This run uses the IHP SG13G2 PDK with a modified .lib file. The gates' delay, capacitance and power values were changed, so the results differ from those of the original IHP SG13G2. The other PDK files (.lef, .gds, wire RC) are unchanged.

===== src/rtl/display_pkg.sv =====
// Shared constants and FSM encoding for the front-panel display link.
// Used by both the receiver and the display transmitter.
package display_pkg;

  localparam int DISPLAY_NBITS       = 72;
  localparam int DISPLAY_SYNC_STAGES = 2;
  localparam int DISPLAY_CNT_W       = 8;

  typedef enum logic [1:0] {
    IDLE  = 2'd0,
    SHIFT = 2'd1,
    LATCH = 2'd2
  } disp_state_e;

endpackage


===== src/rtl/sync_edge.sv =====
// Multi-flop input synchroniser with rise/fall detection.
// Reset value is a parameter so active-low inputs can idle high.
module sync_edge #(
  parameter int   STAGES  = 2,
  parameter logic RST_VAL = 1'b0
) (
  input  logic clk,
  input  logic rst_n,
  input  logic i_d,
  output logic o_level,
  output logic o_rise,
  output logic o_fall
);

  logic [STAGES-1:0] r_sync;
  logic              r_hist;

  always_ff @(posedge clk or negedge rst_n) begin
    if (!rst_n) begin
      r_sync <= {STAGES{RST_VAL}};
      r_hist <= RST_VAL;
    end else begin
      r_sync <= {r_sync[STAGES-2:0], i_d};
      r_hist <= r_sync[STAGES-1];
    end
  end

  assign o_level = r_sync[STAGES-1];
  assign o_rise  = r_sync[STAGES-1] & ~r_hist;
  assign o_fall  = ~r_sync[STAGES-1] & r_hist;

endmodule


===== src/rtl/display_rx.sv =====
// Receive end of the front-panel display serial link: oversamples the
// link, deserialises into an NBITS shift register, latches on sload.
module display_rx
  import display_pkg::*;
#(
  parameter int NBITS       = DISPLAY_NBITS,
  parameter int SYNC_STAGES = DISPLAY_SYNC_STAGES,
  parameter int CNT_W       = DISPLAY_CNT_W
) (
  input  logic             clk,
  input  logic             rst_n,
  input  logic             sclk_in,
  input  logic             sdata_in,
  input  logic             sload_in,
  input  logic             sclr_n_in,
  output logic [NBITS-1:0] frame_out,
  output logic             frame_valid,
  output logic             frame_err,
  output logic [CNT_W-1:0] bit_count,
  output logic             busy
);

  logic w_sclk_lvl, w_sclk_rise, w_sclk_fall;
  logic w_sdata, w_sdata_rise, w_sdata_fall;
  logic w_load_lvl, w_load_rise, w_load_fall;
  logic w_clr_n, w_clr_rise, w_clr_fall;

  sync_edge #(.STAGES(SYNC_STAGES), .RST_VAL(1'b0)) u_sclk (
    .clk(clk), .rst_n(rst_n), .i_d(sclk_in),
    .o_level(w_sclk_lvl), .o_rise(w_sclk_rise), .o_fall(w_sclk_fall)
  );

  sync_edge #(.STAGES(SYNC_STAGES), .RST_VAL(1'b0)) u_sdata (
    .clk(clk), .rst_n(rst_n), .i_d(sdata_in),
    .o_level(w_sdata), .o_rise(w_sdata_rise), .o_fall(w_sdata_fall)
  );

  sync_edge #(.STAGES(SYNC_STAGES), .RST_VAL(1'b0)) u_sload (
    .clk(clk), .rst_n(rst_n), .i_d(sload_in),
    .o_level(w_load_lvl), .o_rise(w_load_rise), .o_fall(w_load_fall)
  );

  sync_edge #(.STAGES(SYNC_STAGES), .RST_VAL(1'b1)) u_sclr (
    .clk(clk), .rst_n(rst_n), .i_d(sclr_n_in),
    .o_level(w_clr_n), .o_rise(w_clr_rise), .o_fall(w_clr_fall)
  );

  logic w_unused;
  assign w_unused = ^{w_sclk_lvl, w_sclk_fall, w_sdata_rise, w_sdata_fall,
                      w_load_lvl, w_load_fall, w_clr_rise, w_clr_fall};

  disp_state_e      r_state;
  logic [NBITS-1:0] r_sr;
  logic [NBITS-1:0] r_snap;
  logic             r_snap_err;
  logic [CNT_W-1:0] r_cnt;
  logic [NBITS-1:0] r_frame;
  logic             r_valid;
  logic             r_err;

  logic             w_clr;
  logic             w_sh;
  logic [NBITS-1:0] w_sr_sh;
  logic [CNT_W-1:0] w_cnt_inc;
  logic [CNT_W-1:0] w_cnt_at_load;

  // Clear beats a coincident shift; the dropped bit is never counted.
  assign w_clr         = ~w_clr_n;
  assign w_sh          = w_sclk_rise & w_clr_n;
  assign w_sr_sh       = {r_sr[NBITS-2:0], w_sdata};
  assign w_cnt_inc     = (&r_cnt) ? r_cnt : r_cnt + 1'b1;
  assign w_cnt_at_load = w_sh ? w_cnt_inc : r_cnt;

  always_ff @(posedge clk or negedge rst_n) begin
    if (!rst_n) begin
      r_state    <= IDLE;
      r_sr       <= '0;
      r_snap     <= '0;
      r_snap_err <= 1'b0;
      r_cnt      <= '0;
      r_frame    <= '0;
      r_valid    <= 1'b0;
      r_err      <= 1'b0;
    end else begin
      r_valid <= 1'b0;
      r_err   <= 1'b0;

      if (w_clr) begin
        r_sr  <= '0;
        r_cnt <= '0;
      end else if (w_sh) begin
        r_sr  <= w_sr_sh;
        r_cnt <= w_cnt_inc;
      end

      // Snapshot includes a coincident shift but precedes a coincident clear.
      if (w_load_rise) begin
        r_snap     <= w_sh ? w_sr_sh : r_sr;
        r_snap_err <= (w_cnt_at_load != CNT_W'(NBITS));
        r_cnt      <= '0;
      end

      unique case (r_state)
        IDLE: begin
          if (w_load_rise)
            r_state <= LATCH;
          else if (w_sh)
            r_state <= SHIFT;
        end
        SHIFT: begin
          if (w_load_rise)
            r_state <= LATCH;
          else if (w_clr)
            r_state <= IDLE;
        end
        LATCH: begin
          r_frame <= r_snap;
          r_valid <= 1'b1;
          r_err   <= r_snap_err;
          if (w_load_rise)
            r_state <= LATCH;
          else if (w_sh)
            r_state <= SHIFT;
          else
            r_state <= IDLE;
        end
        default: r_state <= IDLE;
      endcase
    end
  end

  assign frame_out   = r_frame;
  assign frame_valid = r_valid;
  assign frame_err   = r_err;
  assign bit_count   = r_cnt;
  assign busy        = (r_state == SHIFT);

endmodule


===== config.mk =====
export PLATFORM = ihp-sg13g2
export DESIGN_NAME = display_rx
export DESIGN_NICKNAME = d
export VERILOG_FILES = /design/src/rtl/display_pkg.sv /design/src/rtl/sync_edge.sv /design/src/rtl/display_rx.sv
export SDC_FILE = /design/constraint.sdc
export NUM_CORES = 1
export LEC_CHECK = 0
export BUFFER_PORTS_ARGS = -buffer_cell sg13g2_buf_4
export CAP_MARGIN = 20
export CORE_MARGIN = 20
export CORE_UTILIZATION = 45
export DETAILED_ROUTE_END_ITERATION = 16
export LIB_FILES = /design/modified/sg13g2_stdcell_typ_1p20V_25C.lib
export PLACE_DENSITY = 0.66
export SYNTH_ARGS = -nofsm -noshare
export SYNTH_HDL_FRONTEND = slang
export SYNTH_SLANG_ARGS = --single-unit

===== constraint.sdc =====
create_clock -name clk -period 1.27 [get_ports clk]
set_clock_uncertainty 0.15 [all_clocks]
set_input_delay 0.254 -clock clk [delete_from_list [all_inputs] [get_ports clk]]
set_output_delay 0.254 -clock clk [all_outputs]
set_load 0.005 [all_outputs]

===== ihp-sg13g2_excerpts/config.mk =====
# From ihp-sg13g2/config.mk (excerpt)
# A value set with ?= is a default, which the design's own settings replace.
export DONT_USE_CELLS += \
sg13g2_lgcp_1 \
sg13g2_sighold \
sg13g2_slgcp_1 \
sg13g2_dfrbp_2
export CORE_MARGIN ?= 17.5
export PLACE_DENSITY ?= 0.65
export MIN_ROUTING_LAYER    ?= Metal2
export MAX_ROUTING_LAYER    ?= Metal5

===== ihp-sg13g2_excerpts/tech.lef =====
# From ihp-sg13g2/lef/sg13g2_tech.lef (excerpt)
LAYER Metal1
  TYPE ROUTING ;
  DIRECTION HORIZONTAL ;
  PITCH 0.42 ;
  WIDTH 0.16 ;
END Metal1
LAYER Metal2
  TYPE ROUTING ;
  DIRECTION VERTICAL ;
  PITCH 0.48 ;
  WIDTH 0.20 ;
END Metal2
LAYER Metal3
  TYPE ROUTING ;
  DIRECTION HORIZONTAL ;
  PITCH 0.42 ;
  WIDTH 0.20 ;
END Metal3
LAYER Metal4
  TYPE ROUTING ;
  DIRECTION VERTICAL ;
  PITCH 0.48 ;
  WIDTH 0.20 ;
END Metal4
LAYER Metal5
  TYPE ROUTING ;
  DIRECTION HORIZONTAL ;
  PITCH 0.42 ;
  WIDTH 0.20 ;
END Metal5
# From ihp-sg13g2/lef/sg13g2_stdcell.lef (excerpt)
SITE CoreSite
  CLASS CORE ;
  SIZE 0.48 BY 3.78 ;
END CoreSite

===== ihp-sg13g2_excerpts/setRC.tcl =====
# From ihp-sg13g2/setRC.tcl (excerpt)
# kohm/um and pF/um, for estimates until the routed wires are extracted.
set_layer_rc -layer Metal2 -resistance 2.53519E-03 -capacitance 1.69121E-04
set_layer_rc -layer Metal3 -resistance 1.54329E-03 -capacitance 1.82832E-04
set_layer_rc -layer Metal4 -resistance 6.31424E-04 -capacitance 1.66454E-04
set_layer_rc -layer Metal5 -resistance 6.84051E-04 -capacitance 8.57431E-05
set_wire_rc -signal -resistance 2.07259E-03 -capacitance 1.73072E-04
set_wire_rc -clock -resistance 2.48603E-03 -capacitance 1.44812E-04

===== ihp-sg13g2_excerpts/modified/cells.lib =====
/* modified .lib: these are not the original PDK's values */
/* An excerpt, not the whole library; the values are the modified ones that the flow read. Cells:
   for some kinds of gate, the type with the most total area after synthesis of the first run. Some
   cells of the worst setup path after synthesis of the first run are included. Delay tables are
   given for some arcs of that path, cut to the rows and columns near its slews and loads. Where
   several tables fit an arc's edges, the slowest sets its delay; tables that set no delay on this
   path are left out. Further tables are examples, with their first few index points only.
   Everything else is left out. */
/* /design/modified/sg13g2_stdcell_typ_1p20V_25C.lib (modified) */
library (sg13g2_stdcell_typ_1p20V_25C) {
  delay_model : table_lookup;
  capacitive_load_unit (1,pf);
  leakage_power_unit : "1pW";
  time_unit : "1ns";
  voltage_unit : "1V";
  nom_voltage : 1.2;
  power_lut_template (POWER_7x7ds1) {
    variable_1 : input_transition_time;
    variable_2 : total_output_net_capacitance;
  }
  lu_table_template (TIMING_DELAY_7x7ds1) {
    variable_1 : input_net_transition;
    variable_2 : total_output_net_capacitance;
  }
  power_lut_template (passive_POWER_7x1ds1) {
    variable_1 : input_transition_time;
  }
  cell (sg13g2_a21oi_1) {
    area : 9.072;
    cell_leakage_power : 139.662;
    pin (Y) {
      direction : "output";
      function : "!((A1*A2)+B1)";
      max_capacitance : 0.3;
      timing () {
        related_pin : "A1";
        timing_sense : negative_unate;
        timing_type : combinational;
        cell_rise (TIMING_DELAY_7x7ds1) {
          index_1 ("0.0186, 0.0966, 0.174");
          index_2 ("0.001, 0.0234");
          values ( \
            "0.0370591, 0.141175", \
            "0.0573918, 0.166818", \
            "0.0685219, 0.188377" \
          );
        }
      }
    }
    pin (A1) {
      direction : "input";
      capacitance : 0.0022303;
    }
    pin (A2) {
      direction : "input";
      capacitance : 0.00225662;
    }
    pin (B1) {
      direction : "input";
      capacitance : 0.00212993;
    }
  }
  cell (sg13g2_and2_1) {
    area : 9.072;
    cell_leakage_power : 210.543;
    pin (X) {
      direction : "output";
      function : "(A*B)";
      max_capacitance : 0.3;
      timing () {
        related_pin : "A";
        timing_sense : positive_unate;
        timing_type : combinational;
        cell_rise (TIMING_DELAY_7x7ds1) {
          index_1 ("0.0186, 0.0966");
          index_2 ("0.001, 0.0234, 0.039");
          values ( \
            "0.051712, 0.105364, 0.139452", \
            "0.07682, 0.131231, 0.16526" \
          );
        }
      }
      internal_power () {
        related_pin : "B";
        rise_power (POWER_7x7ds1) {
          index_1 ("0.0186, 0.0966");
          index_2 ("0.001, 0.0234, 0.039");
          values ( \
            "0.00476777, 0.00501333, 0.00501476", \
            "0.00461735, 0.00483717, 0.00489595" \
          );
        }
      }
    }
    pin (A) {
      direction : "input";
      capacitance : 0.00172894;
    }
    pin (B) {
      direction : "input";
      capacitance : 0.00172456;
    }
  }
  cell (sg13g2_buf_16) {
    area : 45.36;
    cell_leakage_power : 2064.23;
    pin (X) {
      direction : "output";
      function : "A";
      max_capacitance : 4.8;
      timing () {
        related_pin : "A";
        timing_sense : positive_unate;
        timing_type : combinational;
        cell_rise (TIMING_DELAY_7x7ds1) {
          index_1 ("0.0186, 0.0966");
          index_2 ("0.001, 0.3744");
          values ( \
            "0.0542905, 0.126044", \
            "0.0908017, 0.163713" \
          );
        }
      }
    }
    pin (A) {
      direction : "input";
      capacitance : 0.0165384;
    }
  }
  cell (sg13g2_dfrbpq_1) {
    area : 48.9888;
    cell_leakage_power : 827.036;
    pin (Q) {
      direction : "output";
      function : "IQ";
      max_capacitance : 0.3;
      timing () {
        related_pin : "CLK";
        timing_sense : non_unate;
        timing_type : rising_edge;
        cell_fall (TIMING_DELAY_7x7ds1) {
          index_1 ("0.0186, 0.0966");
          index_2 ("0.001, 0.0234");
          values ( \
            "0.138857, 0.188206", \
            "0.172705, 0.222168" \
          );
        }
      }
    }
    pin (CLK) {
      direction : "input";
      capacitance : 0.00224344;
      internal_power () {
        rise_power (passive_POWER_7x1ds1) {
          index_1 ("0.0186, 0.0966");
          values ( \
            "0.00729089, 0.00703593" \
          );
        }
      }
    }
    pin (D) {
      direction : "input";
      capacitance : 0.00114989;
    }
    pin (RESET_B) {
      direction : "input";
      capacitance : 0.00412019;
    }
    ff (IQ,IQN) {
      clear : "RESET_B'";
      clocked_on : "CLK";
      next_state : "D";
    }
  }
  cell (sg13g2_inv_1) {
    area : 5.4432;
    cell_leakage_power : 86.9444;
    pin (Y) {
      direction : "output";
      function : "!(A)";
      max_capacitance : 0.3;
      timing () {
        related_pin : "A";
        timing_sense : negative_unate;
        timing_type : combinational;
        cell_rise (TIMING_DELAY_7x7ds1) {
          index_1 ("0.0186, 0.0966");
          index_2 ("0.001, 0.0234, 0.039");
          values ( \
            "0.0160405, 0.0662196, 0.0999469", \
            "0.0310701, 0.0993556, 0.134427" \
          );
        }
      }
    }
    pin (A) {
      direction : "input";
      capacitance : 0.00197854;
    }
  }
  cell (sg13g2_mux2_1) {
    area : 18.144;
    cell_leakage_power : 362.118;
    pin (X) {
      direction : "output";
      function : "(!S*A0)+(S*A1)";
      max_capacitance : 0.3;
      timing () {
        related_pin : "A1";
        timing_sense : positive_unate;
        timing_type : combinational;
        cell_fall (TIMING_DELAY_7x7ds1) {
          index_1 ("0.0186, 0.0966, 0.174");
          index_2 ("0.001, 0.0234");
          values ( \
            "0.090204, 0.159744", \
            "0.119668, 0.190126", \
            "0.14201, 0.214445" \
          );
        }
      }
      internal_power () {
        related_pin : "S";
        rise_power (POWER_7x7ds1) {
          index_1 ("0.0186, 0.0966");
          index_2 ("0.001, 0.0234");
          values ( \
            "0.00825986, 0.00860621", \
            "0.00817674, 0.00850552" \
          );
        }
      }
    }
    pin (A0) {
      direction : "input";
      capacitance : 0.00255811;
    }
    pin (A1) {
      direction : "input";
      capacitance : 0.00265384;
    }
    pin (S) {
      direction : "input";
      capacitance : 0.00464629;
    }
  }
  cell (sg13g2_mux2_2) {
    area : 19.9584;
    pin (X) {
      direction : "output";
      function : "(!S*A0)+(S*A1)";
      max_capacitance : 0.6;
      timing () {
        related_pin : "S";
        timing_sense : negative_unate;
        timing_type : combinational;
        when : "(A0 * !A1)";
        cell_fall (TIMING_DELAY_7x7ds1) {
          index_1 ("0.0186, 0.0966");
          index_2 ("0.001, 0.0468");
          values ( \
            "0.148763, 0.221855", \
            "0.179785, 0.253112" \
          );
        }
      }
    }
    pin (A0) {
      direction : "input";
      capacitance : 0.00255031;
    }
    pin (A1) {
      direction : "input";
      capacitance : 0.00264525;
    }
    pin (S) {
      direction : "input";
      capacitance : 0.00463881;
    }
  }
  cell (sg13g2_nand2b_2) {
    area : 14.5152;
    pin (Y) {
      direction : "output";
      function : "!(!A_N*B)";
      max_capacitance : 0.6;
      timing () {
        related_pin : "A_N";
        timing_sense : positive_unate;
        timing_type : combinational;
        cell_fall (TIMING_DELAY_7x7ds1) {
          index_1 ("0.0186, 0.0966");
          index_2 ("0.001, 0.0468");
          values ( \
            "0.049686, 0.111057", \
            "0.0722083, 0.133712" \
          );
        }
      }
    }
    pin (A_N) {
      direction : "input";
      capacitance : 0.00156177;
    }
    pin (B) {
      direction : "input";
      capacitance : 0.00398712;
    }
  }
  cell (sg13g2_nand3_1) {
    area : 9.072;
    cell_leakage_power : 115.956;
    pin (Y) {
      direction : "output";
      function : "!(A*B*C)";
      max_capacitance : 0.3;
    }
    pin (A) {
      direction : "input";
      capacitance : 0.00204464;
    }
    pin (B) {
      direction : "input";
      capacitance : 0.00213674;
    }
    pin (C) {
      direction : "input";
      capacitance : 0.00211521;
    }
  }
  cell (sg13g2_nor2_2) {
    area : 10.8864;
    pin (Y) {
      direction : "output";
      function : "!(A+B)";
      max_capacitance : 0.3;
      timing () {
        related_pin : "B";
        timing_sense : negative_unate;
        timing_type : combinational;
        cell_rise (TIMING_DELAY_7x7ds1) {
          index_1 ("0.0186, 0.0966");
          index_2 ("0.0234, 0.039, 0.0648");
          values ( \
            "0.057604, 0.0840855, 0.127461", \
            "0.0772804, 0.104356, 0.148036" \
          );
        }
      }
    }
    pin (A) {
      direction : "input";
      capacitance : 0.00435249;
    }
    pin (B) {
      direction : "input";
      capacitance : 0.00420324;
    }
  }
  cell (sg13g2_nor3_1) {
    area : 9.072;
    cell_leakage_power : 183.512;
    pin (Y) {
      direction : "output";
      function : "!(A+B+C)";
      max_capacitance : 0.3;
    }
    pin (A) {
      direction : "input";
      capacitance : 0.00225823;
    }
    pin (B) {
      direction : "input";
      capacitance : 0.00226669;
    }
    pin (C) {
      direction : "input";
      capacitance : 0.00217407;
    }
  }
  cell (sg13g2_o21ai_1) {
    area : 9.072;
    cell_leakage_power : 287.473;
    pin (Y) {
      direction : "output";
      function : "!((A1+A2)*B1)";
      max_capacitance : 0.3;
      timing () {
        related_pin : "A1";
        timing_sense : negative_unate;
        timing_type : combinational;
        cell_rise (TIMING_DELAY_7x7ds1) {
          index_1 ("0.0186, 0.0966, 0.174");
          index_2 ("0.001, 0.0234");
          values ( \
            "0.0661731, 0.221391", \
            "0.0943948, 0.253472", \
            "0.112745, 0.280927" \
          );
        }
      }
    }
    pin (A1) {
      direction : "input";
      capacitance : 0.00279839;
    }
    pin (A2) {
      direction : "input";
      capacitance : 0.0027727;
    }
    pin (B1) {
      direction : "input";
      capacitance : 0.00266399;
    }
  }
  cell (sg13g2_or3_1) {
    area : 12.7008;
    cell_leakage_power : 297.492;
    pin (X) {
      direction : "output";
      function : "(A+B+C)";
      max_capacitance : 0.3;
      timing () {
        related_pin : "A";
        timing_sense : positive_unate;
        timing_type : combinational;
        cell_rise (TIMING_DELAY_7x7ds1) {
          index_1 ("0.0186, 0.0966, 0.174");
          index_2 ("0.001, 0.0234");
          values ( \
            "0.0561641, 0.115011", \
            "0.0917345, 0.150925", \
            "0.115918, 0.176058" \
          );
        }
      }
    }
    pin (A) {
      direction : "input";
      capacitance : 0.00210133;
    }
    pin (B) {
      direction : "input";
      capacitance : 0.00204738;
    }
    pin (C) {
      direction : "input";
      capacitance : 0.00194649;
    }
  }
  cell (sg13g2_xnor2_1) {
    area : 14.5152;
    cell_leakage_power : 409.011;
    pin (Y) {
      direction : "output";
      function : "!(A^B)";
      max_capacitance : 0.3;
      timing () {
        related_pin : "A";
        timing_sense : non_unate;
        timing_type : combinational;
        cell_rise (TIMING_DELAY_7x7ds1) {
          index_1 ("0.0186, 0.0966");
          index_2 ("0.001, 0.0234, 0.039");
          values ( \
            "0.0359014, 0.123034, 0.182389", \
            "0.0540789, 0.144265, 0.20386" \
          );
        }
      }
    }
    pin (A) {
      direction : "input";
      capacitance : 0.00539692;
    }
    pin (B) {
      direction : "input";
      capacitance : 0.00488478;
    }
  }
}

The following results are with the modified .lib, not the original.
# Cells and area after synthesis of the first run, for the excerpt's cell types
[synth_cell_usage]
columns = ["cell", "count", "total_area_um2"]
rows = [
  ["dfrbpq_1", 239, 11708.3],
  ["mux2_1", 156, 2830.5],
  ["mux2_2", 61, 1217.5],
  ["and2_1", 77, 698.5],
  ["buf_16", 7, 317.5],
  ["a21oi_1", 8, 72.6],
  ["xnor2_1", 3, 43.5],
  ["nand3_1", 4, 36.3],
  ["inv_1", 6, 32.7],
  ["nor3_1", 3, 27.2],
  ["or3_1", 2, 25.4],
  ["o21ai_1", 2, 18.1],
  ["nand2b_2", 1, 14.5],
  ["nor2_2", 1, 10.9],
  ["other types (13)", 45, 542.4],
  ["all cells", 615, 17595.9],
]

# Cell delays on the worst setup path before layout of the first run
# Ideal clock, no wire load.
[synth_launch]
path_kind = "reg-to-reg"
launch_clk_at_ns = 0.0000
[synth_arcs]
columns = ["cell", "pins", "edges", "input_transition_ns", "fanout", "load_cap_pF", "cell_delay_ns"]
rows = [
  ["dfrbpq_1", "CLK->Q", "rise->fall", 0.0000, 1, 0.0015, 0.1320],
  ["nand2b_2", "A_N->Y", "fall->fall", 0.0144, 4, 0.0122, 0.0636],
  ["nor2_2", "B->Y", "fall->rise", 0.0304, 2, 0.0253, 0.0638],
  ["buf_16", "A->X", "rise->rise", 0.0706, 10, 0.1196, 0.1017],
  ["buf_16", "A->X", "rise->rise", 0.0438, 10, 0.0468, 0.0750],
  ["mux2_2", "S->X", "rise->fall", 0.0259, 2, 0.0043, 0.1569],
  ["mux2_1", "A1->X", "fall->fall", 0.0359, 1, 0.0012, 0.0972],
]
[synth_path_end]
arrival_ns = 0.6901
t_required_ns = 1.0114
setup_slack_ns = 0.3213

The following results are with the modified .lib, not the original.
==> results of run 1 <==
[stage by stage]
stage	area [um^2]	total power [mW]	worst slack (ns)	hold slack (ns)	utilization, %
after global routing	20960	13.79	0.1228	0.02247	55.12
after global placement	19230	7.261	0.2037	0.01502	50.55
after floorplan	17600	7.093	0.3213	0.01397	-
final	20960	13.41	0.1584	0.02043	55.12
after detailed placement	19230	7.271	0.1641	0.01455	50.55
after CTS	20960	13.51	0.1663	0.01894	55.12
[kinds of logic after synthesis]
group	after synthesis	synth area share, %
flops	239	66.54
mux	217	23.00
simple gates	101	5.310
buf+inv	41	4.114
compound gates	13	0.7005
xor+xnor	4	0.3300
[placed cells by master (no fill, tap or decap), drive strengths merged]
cell,n
nand4,2
xor2,1
nand3,4
nor3,4
nor4,1
nor2b,2
nand2b,3
buf,235
or3,2
o21ai,2
inv,6
mux2,217
a22oi,3
xnor2,3
a21oi,8
dlygate4sd3,4
nand2,2
and2,77
dfrbpq,239
nor2,4
[timing repair]
action | in CTS | in global routing
setup buffers | 0 | 0
hold buffers | 4 | 0
endpoints found under the setup margin | 0 | 0
gates resized for setup | 0 | 0
endpoints found under the hold margin | 4 | 0
[registers in the layout, summed over array words and instances, names as in the netlist]
name	flops
u_sdata.r_sync	2
u_sload.r_sync	2
r_state	2
r_snap	72
u_sclk.r_sync	2
u_sclr.r_sync	2
u_sclk.r_hist	1
u_sload.r_hist	1
bit_count	8
r_sr	72
frame_valid	1
frame_out	72
frame_err	1
r_snap_err	1
[cells in the mapped netlist, types with 2 or more instances]
cell type / number / area share, %
nand4_1: 2 / 0.12
buf_2: 9 / 0.46
a22oi_1: 3 / 0.18
nand2_1: 2 / 0.082
o21ai_1: 2 / 0.10
or3_1: 2 / 0.14
nor2_1: 3 / 0.12
and2_1: 77 / 4.0
xnor2_1: 3 / 0.25
inv_1: 6 / 0.19
mux2_2: 61 / 6.9
buf_1: 9 / 0.37
buf_16: 7 / 1.8
nand2b_1: 2 / 0.10
mux2_1: 156 / 16
a21oi_1: 8 / 0.41
nand3_1: 4 / 0.21
nor3_1: 3 / 0.15
buf_8: 9 / 1.2
dfrbpq_1: 239 / 67
nor2b_1: 2 / 0.10
[layer usage]
layer | track usage [%] | up-vias
Metal4 | 0 | 0
Metal2 | 15.27 | 2315
Metal3 | 9.407 | 21
Metal5 | 0 | -
Metal1 | - | 2738
[report_power, final]
part / switching, mW / internal [mW]
sequential: 0.0101 / 6.75
combinational: 0.218 / 0.246
clock: 1.92 / 4.27
[worst max-delay path by stage]
stage | startpoint | to | slack [ns] | cells past startpoint
6_report | u_sclk.r_hist | r_snap[67] | 0.16 | 6
5_1_grt | u_sclk.r_hist | r_snap[58] | 0.12 | 6
4_1_cts | u_sclk.r_hist | r_snap[69] | 0.17 | 6
3_5_place_dp | u_sclk.r_hist | r_snap[60] | 0.16 | 6
3_3_place_gp | r_state[1] | frame_out[28] | 0.20 | 5
2_1_floorplan | u_sclk.r_hist | r_snap[14] | 0.32 | 6
[cell type report]
type,instances,area (um^2),area share (%)
Inverter,6,32.66,0.1558
Clock buffer,42,1673,7.980
Multi-Input combinational cell,335,5164,24.63
Sequential cell,239,11710,55.85
Timing Repair Buffer,197,2386,11.38
==> results.sh, run 1 <==
export IMPL_gp_congestion=0.5102
export IMPL_setup_viol=0
export IMPL_rsz0062_at_grt="no"
export IMPL_r2r_start="u_sclk.r_hist"
export IMPL_initial_core_util_pct=46.27
export IMPL_h_tree_depth=3
export IMPL_fmax_mhz=899.6
export IMPL_core_region_area_um2=38030
export IMPL_vias=5074
export IMPL_die_x_um=237.7
export IMPL_crit_type="register to register"
export IMPL_overflow=0
export IMPL_clock_latency_ns=0.27
export IMPL_r2r_slack_ns=0.16
export IMPL_die_h_um=237.7
export IMPL_hpwl_um=18840
export IMPL_drv_cap=0
export IMPL_ys_seq_elements=239
export IMPL_holdPathEnd="u_sload.r_sync[1]"
export IMPL_crit_required_ns=1.28
export IMPL_num_rows=51
export IMPL_clk_pin_slew_ns=0.02
export IMPL_layout_nets=824
export IMPL_dominantRegCellSynth="dfrbpq_1"
export IMPL_track_usage_pct=6.012
export IMPL_top_layer="Metal4"
export IMPL_endpoint_kind="register"
export IMPL_drtPass1Iterations=4
export IMPL_hold_violations=0
export IMPL_status="completed"
export IMPL_min_period_ns=1.112
export IMPL_setup_tns_ns=0
export IMPL_instances_no_fill=819
export IMPL_drt_total_wl_um=25190
export IMPL_areaGrowthSynthToFinish_pct=19.14
export IMPL_reg2regPathDepth=6
export IMPL_dieArea_um2=56520
export IMPL_ioPinCount=89
export IMPL_tritoncts="done"
export IMPL_clock_sinks=239
export IMPL_wl_metal4_um=142
export IMPL_wl_per_cell_um=30.76
export IMPL_viasPerCell=6.195
export IMPL_cp_num_buf_inv=2
export IMPL_antennaDiodeCount=0
export IMPL_final_max_slew_violation_count=0
export IMPL_grt_max_degree=9
export IMPL_start_kind="register"
export IMPL_grt_pass1_wl_um=40870
export IMPL_portBuffers=88
export IMPL_tightest_slew_ns=0.2181
export IMPL_cp_slowest_stage_delay_ns=0.19
export IMPL_wl_metal3_um=10960
export IMPL_syn_nets=621
export IMPL_max_slew_margin_pct=91.30
export IMPL_power_leakage_nw=2599
export IMPL_cp_top_family="multiplexers"
export IMPL_antenna_found_initial=0
export IMPL_netlist_cell_type_count=27
export IMPL_synth_avg_cell_area_um2=28.61
export IMPL_power_density_nw_per_um2=639.8
export IMPL_arrival_ns=1.13
export IMPL_metal2Wirelength_um=14090
export IMPL_hold_path_startpoint="u_sload.r_sync[0]"
export IMPL_drive_gt1_share_pct=28.45
export IMPL_final_antenna_net_count=0
export IMPL_cts_buffers=39
export IMPL_drt_iter0_drc=169
export IMPL_hold_depth=0
export IMPL_fillCellCount=1843
export IMPL_holdCritPathClass="register to register"
export IMPL_syn_inst=615
export IMPL_drv_fanout=0
export IMPL_clockRootBuffer="buf_8"
export IMPL_timing_rr_end="r_snap[67]"
export IMPL_ir_worst_vdd_v=0.008533
export IMPL_n_tap_cell=0
export IMPL_dp_cells=773
export IMPL_yosys_warnings=1
export IMPL_syn_area_um2=17600
export IMPL_post_route_period_util_pct=87.53
export IMPL_remaining_drc_errors=0
export IMPL_clk_path_buf_depth=3
export IMPL_grt_pass1_vias=5914
export IMPL_path_cells="nand2b_2 > nor2_2 > buf_2 > buf_1 > mux2_2 > mux2_1"
export IMPL_worst_path_max_delay_cell="mux2_2"
export IMPL_ys_seq_area_share_pct=66.54
export IMPL_path_max_fanout=8
No activity file was read; power rests on OpenSTA's default activity.
==> run 2, diff against run 1 <==
- CORE_UTILIZATION: 45 -> 50
- PLACE_DENSITY: 0.66 -> 0.72
The following results are with the modified .lib, not the original.
==> run 2 against run 1 <==
Against the previous run: power about the same; clock power about the same; final cell count down 0.61%; global-route usage up 0.69 points; combinational power about the same; hold slack about the same; sequential power about the same; count of clock-buffer cells in the layout unchanged; worst setup slack worse by 0.030 ns; first-iteration DRC count up 10%; flip-flop and latch count unchanged; wire length up 2.6%; highest routed layer is now Metal5.
==> results.sh, run 2 (synthesis results as in run 1) <==
export IMPL_worst_path_max_delay_cell="mux2_2"
export IMPL_status="completed"
export IMPL_cts_resized=0
export IMPL_remaining_drc_errors=0
export IMPL_tightest_slew_ns=0.2409
export IMPL_min_period_ns=1.142
export IMPL_holdCritPathClass="register to register"
export IMPL_areaGrowthSynthToFinish_pct=18.99
export IMPL_hold_violations=0
export IMPL_hpwl_um=19170
export IMPL_multi_input_area_um2=5164
export IMPL_clock_latency_ns=0.27
export IMPL_clk_path_buf_depth=3
export IMPL_arrival_ns=1.16
export IMPL_grt_pass1_vias=5736
export IMPL_drive_gt1_share_pct=28.62
export IMPL_power_leakage_nw=2048
export IMPL_portBuffers=88
export IMPL_drtPass1Iterations=4
export IMPL_cp_top_family="multiplexers"
export IMPL_start_kind="register"
export IMPL_track_usage_pct=6.698
export IMPL_clk_pin_slew_ns=0.02
export IMPL_final_max_slew_violation_count=0
export IMPL_grt_max_degree=9
export IMPL_dieArea_um2=51800
export IMPL_initial_core_util_pct=51.81
export IMPL_endpoint_kind="register"
export IMPL_final_antenna_net_count=0
export IMPL_post_route_period_util_pct=89.92
export IMPL_grt_pass1_wl_um=40610
export IMPL_power_density_nw_per_um2=641.2
export IMPL_cp_num_buf_inv=2
export IMPL_path_cells="nand2b_2 > nor2_2 > buf_8 > buf_1 > mux2_2 > mux2_1"
export IMPL_seqCellArea_um2=11710
export IMPL_drv_cap=0
export IMPL_reg2regPathDepth=6
export IMPL_core_region_area_um2=33970
export IMPL_fmax_mhz=875.7
export IMPL_antennaDiodeCount=0
export IMPL_fillCellCount=1517
export IMPL_path_max_fanout=8
export IMPL_final_area_um2=20940
export IMPL_clockRootBuffer="buf_8"
export IMPL_wl_per_cell_um=31.74
export IMPL_worst_path_stages=6
export IMPL_rsz0062_at_grt="no"
export IMPL_antenna_found_initial=0
export IMPL_drv_fanout=0
export IMPL_vias=5172
export IMPL_clock_sinks=239
export IMPL_h_tree_depth=3
export IMPL_cp_slowest_stage_delay_ns=0.20
export IMPL_ioPinCount=89
export IMPL_cts_setup_buffers=0
export IMPL_crit_required_ns=1.29
export IMPL_dpl_cell_area_um2=19200
export IMPL_num_rows=48
export IMPL_ir_worst_vdd_v=0.006377
export IMPL_tritoncts="done"
export IMPL_die_h_um=227.6
export IMPL_final_common_cell="dfrbpq_1"
export IMPL_cts_buffers=39
export IMPL_max_slew_margin_pct=90.39
export IMPL_layout_nets=819
export IMPL_drt_total_wl_um=25840
export IMPL_setup_viol=0
export IMPL_gp_congestion=0.5005
export IMPL_die_x_um=227.6
export IMPL_viasPerCell=6.354
export IMPL_n_tap_cell=0
export IMPL_overflow=0
export IMPL_drt_iter0_drc=186
export IMPL_crit_type="register to register"
export IMPL_setup_tns_ns=0
export IMPL_hold_depth=0
export IMPL_most_common_layout_cells="239 x dfrbpq_1, 156 x mux2_1, 94 x buf_4"
run 2: cell types whose count changed in the layout (fill, tap and decap cells not counted):
cell | previous run | this run
buf_1 | 66 | 61
buf_2 | 23 | 21
buf_4 | 92 | 94
run 2: worst reg2reg max path: cells and delay by family, from the launching register on:
kind	cells	stage delay [ns]
simple gates	2	0.18
flops	1	0.14
buf+inv	2	0.25
mux	2	0.31
run 2: final cells by class:
class,instances,share of cell area [%]
flip-flops and latches,239,55.92
clock buffers,42,7.990
repair buffers,192,11.27
inverters,6,0.1560
multi-input cells,335,24.66
run 2: worst paths after layout:
check	start	end	slack, ns
worst max-delay path	u_sclk.r_hist	r_snap[19]	0.13
worst min-delay path	u_sclr.r_sync[0]	u_sclr.r_sync[1]	0.02
worst max register to register	u_sclk.r_hist	r_snap[19]	0.13
worst min register to register	u_sclr.r_sync[0]	u_sclr.r_sync[1]	0.02
max in group asynchronous	rst_n	frame_out[6]	0.49
min in group asynchronous	rst_n	r_sr[71]	0.06
run 2: where the power goes:
part           total, mW  switching [mW]  internal, mW
Sequential          6.76          0.0107          6.75
Clock               6.21            1.94          4.27
Combinational      0.462           0.219         0.243
run 2: per-stage QoR:
stage | cells | hold slack [ns] | utilization (%) | setup WS, ns | power [mW]
floorplan | 615 | 0.01397 | - | 0.3213 | 7.093
global placement | 768 | 0.01438 | 56.53 | 0.1402 | 7.259
detailed placement | 768 | 0.01479 | 56.53 | 0.1171 | 7.269
CTS | 814 | 0.02196 | 61.65 | 0.1097 | 13.50
global route | 814 | 0.02162 | 61.65 | 0.05400 | 13.76
finish | 814 | 0.01995 | 61.65 | 0.1281 | 13.43
run 2: repair_timing:
action / CTS / global route
setup endpoints to repair: 0 / 0
hold endpoints to repair: 4 / 0
hold buffers: 4 / 0
run 2: routing by layer:
| layer | vias up | routed length (um) | track usage, % |
|---|---|---|---|
| Metal4 | 2 | 198 | 0 |
| Metal1 | 2733 | - | - |
| Metal5 | - | 6 | 0 |
| Metal3 | 45 | 11120 | 10.51 |
| Metal2 | 2392 | 14510 | 16.99 |
==> run 3, diff against run 2 <==
- CORE_UTILIZATION: 50 -> 45
- PLACE_DENSITY: 0.72 -> 0.76
- REMOVE_ABC_BUFFERS: not set -> 1
The following results are with the modified .lib, not the original.
==> run 3 against run 2 <==
Against the previous run: worst setup slack got worse by 0.020 ns; flip-flop and latch count unchanged; global-route usage down 0.54 points; count of clock-buffer cells in the layout did not move; clock power hardly changed; largest power group unchanged; critical endpoint is now r_snap[48]; wire length fell by 0.64%; core utilization down 6.6 points; maximum frequency down 1.7%; power shrank 0.11%; via count decreased by 0.58%.
==> results.sh, run 3 (synthesis results as in run 1) <==
export IMPL_status="completed"
export IMPL_hold_violations=0
export IMPL_cp_num_buf_inv=2
export IMPL_dieArea_um2=56520
export IMPL_metal2Wirelength_um=14650
export IMPL_cp_top_family="multiplexers"
export IMPL_die_x_um=237.7
export IMPL_grt_pass1_vias=5900
export IMPL_die_h_um=237.7
export IMPL_core_region_area_um2=38030
export IMPL_drive_gt1_share_pct=27.76
export IMPL_tritoncts="done"
export IMPL_final_max_slew_violation_count=0
export IMPL_clk_path_buf_depth=3
export IMPL_viasPerCell=6.233
export IMPL_min_period_ns=1.162
export IMPL_most_common_layout_cells="239 x dfrbpq_1, 156 x mux2_1, 91 x buf_4"
export IMPL_power_density_nw_per_um2=640.6
export IMPL_tightest_slew_ns=0.2004
export IMPL_h_tree_depth=3
export IMPL_path_max_fanout=8
export IMPL_crit_required_ns=1.29
export IMPL_max_slew_margin_pct=92.01
export IMPL_endpoint_kind="register"
export IMPL_grt_pass1_wl_um=41620
export IMPL_gp_congestion=0.5045
export IMPL_overflow=0
export IMPL_cts_buffers=39
export IMPL_post_route_period_util_pct=91.50
export IMPL_drtPass1Iterations=4
export IMPL_instances_no_fill=825
export IMPL_areaGrowthSynthToFinish_pct=18.98
export IMPL_worst_path_max_delay_cell="mux2_2"
export IMPL_dp_cells=779
export IMPL_crit_type="register to register"
export IMPL_fmax_mhz=860.6
export IMPL_portBuffers=88
export IMPL_rsz0062_at_grt="no"
export IMPL_final_common_cell="dfrbpq_1"
export IMPL_cp_slowest_stage_delay_ns=0.21
export IMPL_start_kind="register"
export IMPL_power_leakage_nw=2604
export IMPL_final_area_um2=20940
export IMPL_vias=5142
export IMPL_drv_fanout=0
export IMPL_clock_latency_ns=0.28
export IMPL_antennaDiodeCount=0
export IMPL_clockRootBuffer="buf_8"
export IMPL_path_cells="nand2b_2 > nor2_2 > buf_8 > buf_1 > mux2_2 > mux2_1"
export IMPL_drt_iter0_drc=237
export IMPL_track_usage_pct=6.162
export IMPL_num_rows=51
export IMPL_wl_metal4_um=141
export IMPL_wl_per_cell_um=31.12
export IMPL_initial_core_util_pct=46.27
export IMPL_final_antenna_net_count=0
export IMPL_hpwl_um=19150
export IMPL_drv_cap=0
export IMPL_layout_nets=830
export IMPL_n_tap_cell=0
export IMPL_wl_metal3_um=10880
export IMPL_dpl_cell_area_um2=19200
export IMPL_ioPinCount=89
export IMPL_ir_worst_vdd_v=0.01407
export IMPL_cts_setup_buffers=0
export IMPL_remaining_drc_errors=0
export IMPL_drt_total_wl_um=25670
export IMPL_arrival_ns=1.18
export IMPL_holdCritPathClass="register to register"
export IMPL_clk_pin_slew_ns=0.02
export IMPL_grt_max_degree=9
export IMPL_clock_sinks=239
export IMPL_setup_viol=0
export IMPL_antenna_found_initial=0
run 3: layout make-up:
cell class | count | area (um^2)
fillers | 1850 | 17100
flip-flops and latches | 239 | 11710
multi-input cells | 335 | 5164
repair buffers | 203 | 2359
clock buffers | 42 | 1673
inverters | 6 | 32.66
run 3: through the flow:
stage	util [%]	setup WS, ns	total power [mW]	hold WS (ns)	TNS, ns
6_report	55.05	0.1080	13.41	0.01867	0
5_1_grt	55.05	0.02103	13.76	0.02744	0
4_1_cts	55.05	0.09829	13.49	0.01854	0
3_5_place_dp	50.48	0.1014	7.262	0.01479	0
3_3_place_gp	50.46	0.1364	7.248	0.01513	0
2_1_floorplan	-	-0.6507	7.056	0.01397	-104.94
run 3: worst paths after layout:
check	from	end	slack, ns	cells after the start
worst min-delay path	u_sload.r_sync[0]	u_sload.r_sync[1]	0.02	0
worst max-delay path	u_sclk.r_hist	r_snap[48]	0.11	6
min in group asynchronous	rst_n	r_sr[33]	0.17	2
worst max register to register	u_sclk.r_hist	r_snap[48]	0.11	6
max in group asynchronous	rst_n	r_sr[47]	0.51	4
worst min register to register	u_sload.r_sync[0]	u_sload.r_sync[1]	0.02	0
run 3: what timing repair did:
item                                   CTS  global route
hold buffers                             4             0
gates resized for setup                  0             0
endpoints found under the hold margin    4             0
run 3: routing by layer:
metal	part of all wire (%)	up-vias	GRT usage [%]
Metal1	-	2756	-
Metal2	57	2360	15.84
Metal3	42	26	9.491
Metal4	0.55	0	0
Metal5	0	-	0
run 3: power by group:
group / total (mW) / switching, mW / internal, mW
clock network: 6.20 / 1.93 / 4.27
logic: 0.456 / 0.219 / 0.237
registers: 6.76 / 0.0119 / 6.75
total: 13.4 / 2.16 / 11.3
